**config.mk**
```make
export PLATFORM = asap7
export DESIGN_NAME = ysyx_22040125_lsu
export DESIGN_NICKNAME = d
export VERILOG_FILES = /design/src/rtl/ysyx_22040125_lsu.sv
export SDC_FILE = /design/constraint.sdc
export NUM_CORES = 1
export LEC_CHECK = 0
export ABC_CLOCK_PERIOD_IN_PS = 1195
export BUFFER_PORTS_ARGS = -buffer_cell BUFx2_ASAP7_75t_R
export CAP_MARGIN = 20
export CORE_UTILIZATION = 50
export CORNER = BC
export CTS_BUF_LIST = BUFx4_ASAP7_75t_R
export DETAILED_ROUTE_END_ITERATION = 12
export GPL_TIMING_DRIVEN = 0
export PLACE_DENSITY = 0.77
export SETUP_SLACK_MARGIN = 20.0
export SLEW_MARGIN = 40
export SYNTH_ARGS = -nofsm -noshare
export SYNTH_HDL_FRONTEND = slang
export SYNTH_SLANG_ARGS = --single-unit
```
**constraint.sdc**
```tcl
# times in ps, capacitances in fF
create_clock -name clk -period 1195 [get_ports clk]
set_input_delay 239 -clock clk [delete_from_list [all_inputs] [get_ports clk]]
set_output_delay 239 -clock clk [all_outputs]
set_load 3 [all_outputs]
```
**src/rtl/ysyx_22040125_lsu.sv**
```systemverilog
// Load/store unit: one single-beat 64-bit memory access per request, with
// alignment/funct3 checking ahead of the bus and sign/zero extension of loads.
module ysyx_22040125_lsu #(
    parameter int unsigned ADDR_W = 32,
    parameter int unsigned XLEN   = 64
) (
    input  logic              clk,
    input  logic              rst,
    input  logic              req_valid,
    output logic              req_ready,
    input  logic [63:0]       req_addr,
    input  logic [XLEN-1:0]   req_wdata,
    input  logic [2:0]        req_funct3,
    input  logic              req_store,
    output logic              mem_req_valid,
    input  logic              mem_req_ready,
    output logic [ADDR_W-1:0] mem_addr,
    output logic              mem_wen,
    output logic [XLEN-1:0]   mem_wdata,
    output logic [7:0]        mem_wmask,
    input  logic              mem_rsp_valid,
    input  logic [XLEN-1:0]   mem_rdata,
    output logic              resp_valid,
    output logic [XLEN-1:0]   resp_data,
    output logic              resp_err
);

    typedef enum logic [1:0] {IDLE, REQ, WAIT, DONE} state_e;

    state_e             state_q, state_d;
    logic [ADDR_W-1:0]  addr_q, addr_d;
    logic [2:0]         off_q, off_d;
    logic [2:0]         f3_q, f3_d;
    logic               store_q, store_d;
    logic [XLEN-1:0]    wdata_q, wdata_d;
    logic [7:0]         wmask_q, wmask_d;
    logic [XLEN-1:0]    rdata_q, rdata_d;
    logic               err_q, err_d;

    logic [2:0]         req_off;
    logic               misaligned;
    logic               bad_f3;
    logic [7:0]         req_mask;
    logic [XLEN-1:0]    rd_shift;
    logic [XLEN-1:0]    rd_ext;

    generate
        if (ADDR_W < 64) begin : g_addr_hi
            logic unused_addr_hi;
            assign unused_addr_hi = ^req_addr[63:ADDR_W];
        end
    endgenerate

    // Legality and byte-lane decode of the incoming request
    always_comb begin
        req_off    = req_addr[2:0];
        misaligned = 1'b0;
        req_mask   = 8'hFF;
        case (req_funct3[1:0])
            2'd0: req_mask = 8'h01 << req_off;
            2'd1: begin
                misaligned = req_off[0];
                req_mask   = 8'h03 << req_off;
            end
            2'd2: begin
                misaligned = |req_off[1:0];
                req_mask   = 8'h0F << req_off;
            end
            default: misaligned = |req_off;
        endcase
        bad_f3 = req_store ? req_funct3[2] : (req_funct3 == 3'b111);
    end

    always_comb begin
        rd_shift = mem_rdata >> {off_q, 3'b000};
        case (f3_q)
            3'b000:  rd_ext = {{(XLEN-8){rd_shift[7]}}, rd_shift[7:0]};
            3'b001:  rd_ext = {{(XLEN-16){rd_shift[15]}}, rd_shift[15:0]};
            3'b010:  rd_ext = {{(XLEN-32){rd_shift[31]}}, rd_shift[31:0]};
            3'b100:  rd_ext = {{(XLEN-8){1'b0}}, rd_shift[7:0]};
            3'b101:  rd_ext = {{(XLEN-16){1'b0}}, rd_shift[15:0]};
            3'b110:  rd_ext = {{(XLEN-32){1'b0}}, rd_shift[31:0]};
            default: rd_ext = rd_shift;
        endcase
    end

    always_comb begin
        state_d = state_q;
        addr_d  = addr_q;
        off_d   = off_q;
        f3_d    = f3_q;
        store_d = store_q;
        wdata_d = wdata_q;
        wmask_d = wmask_q;
        rdata_d = rdata_q;
        err_d   = err_q;
        case (state_q)
            IDLE: begin
                if (req_valid) begin
                    addr_d  = {req_addr[ADDR_W-1:3], 3'b000};
                    off_d   = req_off;
                    f3_d    = req_funct3;
                    store_d = req_store;
                    wdata_d = req_wdata << {req_off, 3'b000};
                    wmask_d = req_mask;
                    rdata_d = '0;
                    err_d   = misaligned | bad_f3;
                    state_d = (misaligned | bad_f3) ? DONE : REQ;
                end
            end
            REQ: begin
                if (mem_req_ready) begin
                    state_d = WAIT;
                end
            end
            WAIT: begin
                if (mem_rsp_valid) begin
                    rdata_d = store_q ? '0 : rd_ext;
                    state_d = DONE;
                end
            end
            default: state_d = IDLE;
        endcase
    end

    always_ff @(posedge clk or posedge rst) begin
        if (rst) begin
            state_q <= IDLE;
            addr_q  <= '0;
            off_q   <= '0;
            f3_q    <= '0;
            store_q <= 1'b0;
            wdata_q <= '0;
            wmask_q <= '0;
            rdata_q <= '0;
            err_q   <= 1'b0;
        end else begin
            state_q <= state_d;
            addr_q  <= addr_d;
            off_q   <= off_d;
            f3_q    <= f3_d;
            store_q <= store_d;
            wdata_q <= wdata_d;
            wmask_q <= wmask_d;
            rdata_q <= rdata_d;
            err_q   <= err_d;
        end
    end

    assign req_ready     = (state_q == IDLE);
    assign mem_req_valid = (state_q == REQ);
    assign mem_wen       = (state_q == REQ) & store_q;
    assign mem_addr      = addr_q;
    assign mem_wdata     = wdata_q;
    assign mem_wmask     = wmask_q;
    assign resp_valid    = (state_q == DONE);
    assign resp_data     = rdata_q;
    assign resp_err      = (state_q == DONE) & err_q;

endmodule

```
# Yosys cells after proc, flatten, opt, wreduce, memory -nomap -nowiden

Index checks and enable logic that the tools add are counted.

Bitwise gates (word level): 3
Mux-type cells: 13
Equality and inequality tests: 14
Reduce and logical (&&, ||, !) cells: 9
Shift-type cells: 5

Operators with widths:

| kind                | count |
|---|---|
| $pmux 64 s6         | 1 |
| $mux 64             | 3 |
| $pmux 64 s2         | 1 |
| $shl 64x6->64       | 1 |
| $shr 64x6->64       | 1 |
| $pmux 8 s3          | 1 |
| $eq 3x3->1 const B  | 4 |
| $mux 2              | 4 |
| $shl 1x3->8 const A | 1 |
| $shl 2x3->8 const A | 1 |
| $shl 4x3->8 const A | 1 |
| $eq 2x2->1 const B  | 3 |
| $pmux 2 s3          | 1 |
| $reduce_and 3->1    | 2 |
| $eq 2x1->1 const B  | 2 |
| $logic_not 2->1     | 2 |
| $ne 2x2->1 const B  | 2 |
| $eq 3x1->1 const B  | 1 |
| $eq 3x2->1 const B  | 1 |
| $logic_not 3->1     | 1 |
| $pmux 1 s3          | 1 |
| $reduce_or 3->1     | 1 |
| $and 1x1->1         | 2 |
| $ne 2x1->1 const B  | 1 |
| 5 further kinds     | 5 |

Input bits: 201
Logic and storage cells: 53
Register bits after elaboration: 175

# Logic depth before layout (Yosys ltp)

Gate-level depths: netlist of run 1.

Depth in word-level cells: 6
Gate-level depth with buffers: 9

# Worst setup path before layout of run 1

Ideal clock, no wire load.

Path type: in2reg
Start: in req_addr[1]
End: reg wdata_q[49] (netlist: mem_wdata[49])
Stages: 8
Slack: 790.3 ps
Arrival time: 389.5 ps
Cell sequence: BUFx3 -> INVx1 -> BUFx2 -> AOI21x1 -> AND2x2 -> OR3x1 -> OA211x2 -> AOI21x1

Cells in the longest elaborated chain, start to end: 1

Ends and longest elaborated chain:

| element              | line | source |
|---|---|---|
| start, declared      | 11   | `input logic [63:0] req_addr,` |
| $shl 64x6->64        | 104  | `wdata_d = req_wdata << {req_off, 3'b000};` |
| end signal, assigned | 143  | `wdata_q <= wdata_d;` |
| end, declared        | 35   | `logic [XLEN-1:0] wdata_q, wdata_d;` |

Every way passes these cells.
A chain may end at the register's enable or synchronous reset.

# Final worst setup path of run 1

Start: reg state_q[0]
End: out mem_req_valid

Cells in the longest elaborated chain, start to end: 1

Ends and longest elaborated chain:

| element                | line | source |
|---|---|---|
| start, declared        | 30   | `state_e state_q, state_d;` |
| start signal, assigned | 138  | `state_q <= state_d;` |
| $eq 2x1->1             | 151  | `assign mem_req_valid = (state_q == REQ);` |
| end, declared          | 15   | `output logic mem_req_valid,` |

Every way passes these cells.

==> impl_metrics.json, run 1 <==
{
  "ir_drop_mv": 1.60,
  "synth_warnings": 1,
  "path_class": "register to primary output",
  "core_um2": 349,
  "cts_tree": "done",
  "report.final.slew_viol_count": 0,
  "fin_ws_ps": 780,
  "synth_area_leaders": "DFFASRHQNx1 (38%), OA211x2 (7.6%), AO21x1 (6.7%)",
  "drc": 0,
  "h-tree-depth": 4,
  "instances_no_fill": 2090,
  "num-fill-cells": 1981,
  "min_path_type": "register to register",
  "final_nets": 2140,
  "tns_ps": 0,
  "synth.distinct_cells": 33,
  "gr-total-overflow": 0,
  "start_kind": "register",
  "cts-resized-gates": 0,
  "yosysTopAreaCell": "DFFASRHQNx1",
  "power.leakage_nw": 116,
  "slew_headroom_pct": 76.5,
  "fin_area_um2": 219,
  "rsz0062_at_grt": "no",
  "ys_seq_area_share_pct": 37.6,
  "seqCellArea_um2": 66.3,
  "dp_hpwl_um": 4490,
  "hold_path_depth": 1,
  "synth_area_um2": 177,
  "cts_hold_buf": 0,
  "run_status": "complete, no violations",
  "p_per_area_nw_per_um2": 6180,
  "clock_skew_ps": 6.57,
  "cts_buffers": 17,
  "grt_pass1_wl_um": 8070,
  "fp.dieH_um": 20.8,
  "multiInputGateArea_um2": 89.9,
  "fmax_ghz": 2.41,
  "rr_endpoint": "resp_data[58]",
  "whs_ps": 39.3,
  "worst_pin_slew_ps": 75.3,
  "drtIter0Drc": 507,
  "hold_start": "mem_wdata[21]",
  "reg2regPathDepth": 7,
  "layout_common_cells": "BUFx2 (446), INVx1 (247), DFFASRHQNx1 (175), TIEHIx1 (175), AO21x1 (135)",
  "layout_commonest_cell": "BUFx2",
  "cp-end-kind": "primary output",
  "grt_max_degree": 38,
  "synth_cells": 1403,
  "hold_path_end": "mem_wdata[21]",
  "cts_setup_buffers": 0,
  "clkLatencyLatePin_ps": 62,
  "routabilityCongestion": 0.638,
  "synth-seq-cells": 175,
  "drt_wl_total_um": 5530,
  "yosysTopAreaCellShare_pct": 37.6,
  "clock_path_buffers": 2,
  "io_buffers": 336,
  "cts-root-buf": "BUFx4",
  "first_pass_iters": 4,
  "dpl_cell_area_um2": 215,
  "clk_pin_slew_worst_paths_ps": 23,
  "vias": 16100,
  "grt_usage_pct": 15.1,
  "r2r_start": "off_q[0]",
  "num_rows": 69,
  "syn_avg_cell_area_um2": 0.126,
  "final_layout_size_suffix_gt1_share_pct": 45.3,
  "r2r_slack_ps": 943,
  "post-route-min-period_ps": 415,
  "fp.dieW_um": 20.8,
  "die_area_um2": 432,
  "period_share_pct": 34.7,
  "placedCellCount": 2058,
  "finalSetupViolCount": 0,
  "pre_cts_ws_ps": 765,
  "cap_violations": 0,
  "grt_pass1_vias": 14500,
  "synthArstFlopShare_pct": 100,
  "area_growth_pct": 24.1,
  "diodes": 0,
  "ios": 374,
  "crit_required_ps": 956,
  "initial_core_util_pct": 50.6,
  "avgViaCountPerCell": 7.71,
  "cp_data_arrival_time_ps": 176,
  "hold_violations": 0,
  "cts_sinks": 175,
  "crit_path_max_fanout": 9,
  "wire_per_inst_um": 2.65,
  "ys.flop_type": "DFFASRHQNx1",
  "ant_nets": 0
}
-- cell usage after synthesis (7+ instances only) --
cell           n
OA22x2         9
OA211x2      115
AND4x1         7
AO22x1        22
AO32x1        13
NOR2x1        12
AO21x1       135
BUFx2        110
DFFASRHQNx1  175
INVx1        248
NAND2x1       95
AOI21x1       53
AOI211x1       7
OAI22x1       31
AO222x2       23
OA21x2        96
AND2x2        86
OAI21x1       21
BUFx3          7
AND3x1         8
AO221x1       21
OR2x2         53
OR3x1         38
-- worst max path at each step --
stage,start,end,slack (ps),cells past startpoint
floorplan,rst,err_q,626,1
global placement,rst,mem_wdata[43],512,2
detailed placement,req_valid,resp_data[38],765,8
CTS,state_q[0],mem_req_valid,777,5
global route,state_q[0],mem_req_valid,772,5
finish,state_q[0],mem_req_valid,780,5
-- per-layer routing --
layer / routed length [um] / share of wire [%] / up-vias / track usage [%]
M6: 3 / 0.054 / 0 / 0
M7: 0 / 0 / - / 0
M5: 328 / 5.9 / 3 / 5.99
M2: 1660 / 30 / 8531 / 32.3
M3: 2670 / 48 / 1618 / 30.7
M1: - / - / 5684 / -
M4: 867 / 16 / 286 / 4.93
-- final cells by class --
| cell class | count | share of cell area [%] |
|---|---|---|
| plain buffers | 122 | 4.27 |
| clock buffers | 17 | 0.792 |
| clock inverters | 15 | 1.34 |
| inverters | 250 | 5.02 |
| multi-input cells | 854 | 41.0 |
| flip-flops and latches | 175 | 30.3 |
| well taps | 138 | 1.84 |
| tie cells | 178 | 3.55 |
| repair buffers | 341 | 11.9 |
-- state kept, by name (all words and copies together) (netlist names) --
register / count
mem_wmask: 8
mem_wdata: 64
err_q: 1
off_q: 3
mem_addr: 29
resp_data: 64
state_q: 2
store_q: 1
f3_q: 3
-- cell families (layout without fill, tap and decap cells) --
logic type,Yosys count,in the layout,share of synthesized area [%]
other,2,178,0.0495
flip-flops,175,175,37.6
AO/OA/AOI/OAI,553,553,35.9
AND/OR/NAND/NOR,301,301,15.0
buffers and inverters,372,745,11.5
-- critical path, stage by stage, from the launching register on --
cell         delay [ps]
DFFASRHQNx1          41
BUFx2                24
INVx1                12
NAND2x1              13
INVx1                 7
BUFx2                17
-- stage by stage --
stage	power [mW]	util, %
4_1_cts	1.35	62.8
6_report	1.35	62.8
3_5_place_dp	1.22	61.4
2_1_floorplan	1.01	-
3_3_place_gp	1.21	61.0
5_1_grt	1.39	62.8
-- report_power, final --
part | switching, mW | internal (mW)
sequential | 0.0483 | 0.323
combinational | 0.469 | 0.378
clock | 0.0916 | 0.0444
Power figures use the tool's default switching activity.
==> run 2: changes to the inputs <==
ABC_CLOCK_PERIOD_IN_PS = 335   (was 1195)
PLACE_DENSITY = 0.8   (was 0.77)
clock period = 335 ps   (was 1195 ps; I/O delays follow)
==> impl_metrics.json, run 2 (same netlist as run 1, synthesis figures left out) <==
{
  "clk_pin_slew_worst_paths_ps": 23,
  "start_kind": "register",
  "power.leakage_nw": 115,
  "cts_tree": "done",
  "cp-end-kind": "register",
  "die_area_um2": 432,
  "ir_drop_mv": 5.44,
  "cts-resized-gates": 0,
  "report.final.slew_viol_count": 0,
  "ios": 374,
  "worst_pin_slew_ps": 107,
  "grt_max_degree": 54,
  "cts_hold_buf": 0,
  "layout_common_cells": "BUFx2 (446), INVx1 (247), DFFASRHQNx1 (175), TIEHIx1 (175), AO21x1 (135)",
  "vias": 16200,
  "multiInputGateArea_um2": 89.9,
  "run_status": "complete, no violations",
  "rsz0062_at_grt": "no",
  "hold_violations": 0,
  "crit_required_ps": 380,
  "cts_sinks": 175,
  "power.total_mw": 4.80,
  "layout_commonest_cell": "BUFx2",
  "io_buffers": 336,
  "final_nets": 2138,
  "final_layout_size_suffix_gt1_share_pct": 45.2,
  "fmax_ghz": 3.95,
  "area_growth_pct": 23.1,
  "dp_hpwl_um": 4480,
  "cts_setup_buffers": 0,
  "gr-total-overflow": 0,
  "grt_usage_pct": 15.1,
  "clock_skew_ps": 4.80,
  "initial_core_util_pct": 50.6,
  "clock_path_buffers": 2,
  "p_per_area_nw_per_um2": 22100,
  "crit_top_cell": "BUFx2",
  "fp.dieH_um": 20.8,
  "pre_cts_ws_ps": 74.9,
  "drc": 0,
  "cap_violations": 0,
  "diodes": 0,
  "cts_buffers": 17,
  "post-route-min-period_ps": 253,
  "clkLatencyLatePin_ps": 60,
  "h-tree-depth": 4,
  "drtIter0Drc": 430,
  "path_class": "register to register",
  "num-fill-cells": 1917,
  "drt_wl_total_um": 5520,
  "finalSetupViolCount": 0,
  "period_share_pct": 75.6,
  "avgViaCountPerCell": 7.74,
  "min_path_type": "input port to register",
  "fp.dieW_um": 20.8,
  "first_pass_iters": 4,
  "cp_data_arrival_time_ps": 298,
  "wire_per_inst_um": 2.64,
  "cts-root-buf": "BUFx4",
  "grt_pass1_vias": 14600,
  "core_um2": 349,
  "num_rows": 69,
  "routabilityCongestion": 0.651,
  "fin_ws_ps": 81.9,
  "tns_ps": 0,
  "slew_headroom_pct": 66.6,
  "ant_nets": 0,
  "crit_path_max_fanout": 10,
  "critPathSlowestCell": "DFFASRHQNx1",
  "grt_pass1_wl_um": 8050,
  "slowest_delay_ps": 42,
  "fin_util_pct": 62.3,
  "crit_chain": "BUFx2 -> AND2x2 -> AO21x1 -> NAND2x1 -> BUFx2 -> BUFx2 -> AO21x1 -> OA21x2",
  "seqCellArea_um2": 66.3
}
[run 2: worst paths after layout]
check | startpoint | end | slack, ps | depth (start not counted)
min in group asynchronous | rst | resp_data[53] | 13 | 2
max in group asynchronous | rst | mem_wdata[52] | 210 | 4
hold / removal | mem_req_ready | state_q[0] | 12 | 2
hold reg to reg | mem_wdata[30] | mem_wdata[30] | 39 | 1
setup reg to reg | state_q[1] | resp_data[35] | 82 | 8
setup / recovery | state_q[1] | resp_data[35] | 82 | 8
[run 2: routing by layer]
| layer | up-vias | wire [um] | global-route usage [%] |
|---|---|---|---|
| M1 | 5680 | - | - |
| M2 | 8522 | 1590 | 31.3 |
| M3 | 1644 | 2670 | 31.0 |
| M4 | 317 | 919 | 5.67 |
| M5 | 4 | 342 | 5.77 |
| M6 | 0 | 0 | 0 |
| M7 | - | 0 | 0 |
[run 2: metrics by stage]
stage | instances | hold WS (ps) | area (um2)
final | 2088 | 11.9 | 217
after global routing | 2088 | 7.62 | 217
after CTS | 2088 | 9.12 | 217
after detailed placement | 2056 | 38.6 | 214
after global placement | 2053 | 38.4 | 213
after floorplan | 1579 | 36.9 | 184
[run 2: worst max-delay path: cells and delay by family, from the launching register on]
family / cells / cell delay [ps]
AOI/OAI and AO/OA: 3 / 52
DFF: 1 / 42
and+or+nand+nor: 2 / 48
buffers and inverters: 3 / 87
[run 2: report_power, final]
part / leakage (nW) / switching, mW / total, mW / internal [mW]
Sequential: 19.5 / 0.174 / 1.33 / 1.15
Clock: 2.28 / 0.311 / 0.462 / 0.151
Combinational: 93.1 / 1.67 / 3.02 / 1.35
[run 2: cell type report]
cell class                 count  area share [%]
buffer                       122            4.31
multi-input combinational    854            41.4
clock inverter                15           0.798
sequential                   175            30.5
clock buffer                  17           0.798
inverter                     250            5.08
tap                          138            1.85
timing repair buffer         339            11.7
tie                          178            3.58
==> run 3: changes to the inputs <==
ABC_AREA = 1   (was unset)
ABC_CLOCK_PERIOD_IN_PS = 250   (was 335)
PLACE_DENSITY = 0.77   (was 0.8)
clock period = 250 ps   (was 335 ps; I/O delays follow)
==> impl_metrics.json, run 3 <==
{
  "clk_pin_slew_worst_paths_ps": 25,
  "yosysTopAreaCellShare_pct": 37.2,
  "diodes": 0,
  "num-fill-cells": 1941,
  "finalSetupViolCount": 0,
  "comb_power_share_pct": 66.9,
  "p_switching_mw": 3.43,
  "final_nets": 2178,
  "clkLatencyLatePin_ps": 60,
  "ys_top_cells_by_count": "INVx1 (234), DFFASRHQNx1 (175), AO21x1 (136)",
  "synth_area_um2": 178,
  "ios": 374,
  "multiInputGateArea_um2": 93.4,
  "seqCellArea_um2": 66.3,
  "syn_avg_cell_area_um2": 0.125,
  "grt_pass1_wl_um": 8030,
  "grt_use_m2_pct": 33.5,
  "use_m3_pct": 28.6,
  "period_share_pct": 90.6,
  "cts_sinks": 175,
  "num_rows": 69,
  "clkPwrFrac_pct": 8.7,
  "h-tree-depth": 4,
  "routabilityCongestion": 0.631,
  "cp_data_arrival_time_ps": 177,
  "grt_pass1_vias": 14500,
  "fmax_ghz": 4.41,
  "report.final.slew_viol_count": 0,
  "dpl_cell_area_um2": 216,
  "dp_hpwl_um": 4340,
  "pre_cts_ws_ps": -4.52,
  "synth_warnings": 1,
  "p_per_area_nw_per_um2": 31700,
  "yosysTopAreaCell": "DFFASRHQNx1",
  "drtIter0Drc": 374,
  "grt_usage_pct": 14.9,
  "clock_skew_ps": 4.59,
  "synth.distinct_cells": 33,
  "slowest_delay_ps": 55,
  "ir_drop_mv": 9.20,
  "first_pass_iters": 4,
  "grt_max_degree": 65,
  "fp.dieW_um": 20.9,
  "drt_wl_total_um": 5440,
  "slew_headroom_pct": 57.5,
  "area_growth_pct": 24.2,
  "cts_tree": "done",
  "final_layout_size_suffix_gt1_share_pct": 34.1,
  "hold_violations": 0,
  "layout_common_cells": "BUFx2 (416), INVx1 (228), DFFASRHQNx1 (175), TIEHIx1 (175), AO21x1 (133)",
  "run_status": "complete, no violations",
  "synth.most_common_cell": "INVx1",
  "crit_top_cell": "BUFx3",
  "cts_buffers": 17,
  "crit_path_max_fanout": 4,
  "clock_path_buffers": 2,
  "ant_nets": 0,
  "fin_area_um2": 221,
  "io_buffers": 336,
  "rsz0062_at_grt": "yes",
  "swShare_pct": 48.8,
  "cp_num_buf_inv": 3,
  "cap_violations": 0,
  "gr-total-overflow": 0,
  "crit_required_ps": 200,
  "drc": 0,
  "synth_area_leaders": "DFFASRHQNx1 (37%), OAI21x1 (8.0%), AO21x1 (6.7%)",
  "top_usage_layer": "M2",
  "power.leakage_nw": 110,
  "fp.dieH_um": 20.9,
  "layout_commonest_cell": "BUFx2",
  "p_int_mw": 3.59,
  "ys.flop_type": "DFFASRHQNx1",
  "vias": 16000,
  "avgViaCountPerCell": 7.50,
  "wire_per_inst_um": 2.56,
  "cts-root-buf": "BUFx4",
  "ys_seq_area_share_pct": 37.2,
  "grt_util_m4_pct": 5.95,
  "crit_chain": "BUFx3 -> INVx3 -> AND3x1 -> BUFx3",
  "initial_core_util_pct": 50.8,
  "synth_cells": 1423,
  "start_kind": "register",
  "crit_family": "flip-flops",
  "fin_ws_ps": 23.4,
  "cp-end-kind": "primary output",
  "worst_pin_slew_ps": 136,
  "die_area_um2": 436,
  "seqPwrFrac_pct": 24.4,
  "core_um2": 351,
  "path_class": "register to primary output",
  "critPathSlowestCell": "DFFASRHQNx1",
  "synth-seq-cells": 175,
  "min_path_type": "input port to register",
  "post-route-min-period_ps": 227,
  "synthArstFlopShare_pct": 100
}
==> run 3: power by group through the flow <==
stage	clock network (mW)	registers, mW	logic (mW)
after floorplan	0	1.72	3.50
after global placement	0	1.74	4.46
after detailed placement	0	1.74	4.50
after CTS	0.611	1.71	4.60
after global routing	0.641	1.73	4.86
final	0.612	1.71	4.70
==> run 3: path summary, 6_finish.rpt <==
kind                                     from            end  slack (ps)  cells after the start
worst max-delay path               state_q[0]        mem_wen          23                      4
worst max register to register       off_q[0]  resp_data[38]          24                      8
worst min-delay path             req_addr[30]   mem_addr[30]           7                      3
worst min register to register  resp_data[27]  resp_data[27]          38                      1
max in group asynchronous                 rst   mem_addr[15]         137                      6
min in group asynchronous                 rst  resp_data[30]          13                      4
==> run 3: area by class of cell <==
class | count | area share (%)
buffer | 109 | 4.01
clock inverter | 13 | 0.599
clock buffer | 18 | 0.830
timing repair buffer | 359 | 12.3
inverter | 237 | 4.79
tie | 178 | 3.52
tap | 138 | 1.82
multi-input combinational | 900 | 42.2
sequential | 175 | 30.0
==> run 3: repair_timing <==
item                       CTS  global route
pin swaps                    5             2
setup buffers               11             7
hold buffers                 2             0
hold endpoints to repair     1             0
setup endpoints to repair  120            45
resized for setup           31            15
==> run 3: worst register-to-register path, stage by stage, from the launching register on <==
cell,delay (ps)
DFFASRHQNx1,45
BUFx3,19
BUFx3,21
BUFx2,31
AO21x2,31
NAND2x1,15
AND3x1,25
NOR3x1,16
OAI21x1,10
==> run 3: metrics by stage <==
step	TNS [ps]	std cells	total power [mW]	hold WS, ps	util, %
6_report	0	2127	7.02	7.47	63.1
5_1_grt	0	2127	7.24	3.57	63.1
4_1_cts	0	2120	6.93	6.20	62.8
3_5_place_dp	-92.7	2076	6.24	38.1	61.4
3_3_place_gp	-4579	2073	6.21	37.9	61.1
2_1_floorplan	0	1599	5.22	36.9	-
==> run 3: cells by family after synthesis <==
group	after synthesis	synth area share (%)
AOI/OAI and AO/OA	486	30.2
and+or+nand+nor	413	22.0
DFF	175	37.2
other	2	0.0491
buffers and inverters	346	10.5
xor gates and xnor gates	1	0.0899
==> run 3: metal layers <==
| layer | wire length (um) | up-vias | part of all wire (%) |
|---|---|---|---|
| M6 | 0 | 0 | 0 |
| M2 | 1770 | 8439 | 33 |
| M1 | - | 5629 | - |
| M4 | 875 | 301 | 16 |
| M3 | 2480 | 1579 | 46 |
| M7 | 0 | - | 0 |
| M5 | 316 | 2 | 5.8 |
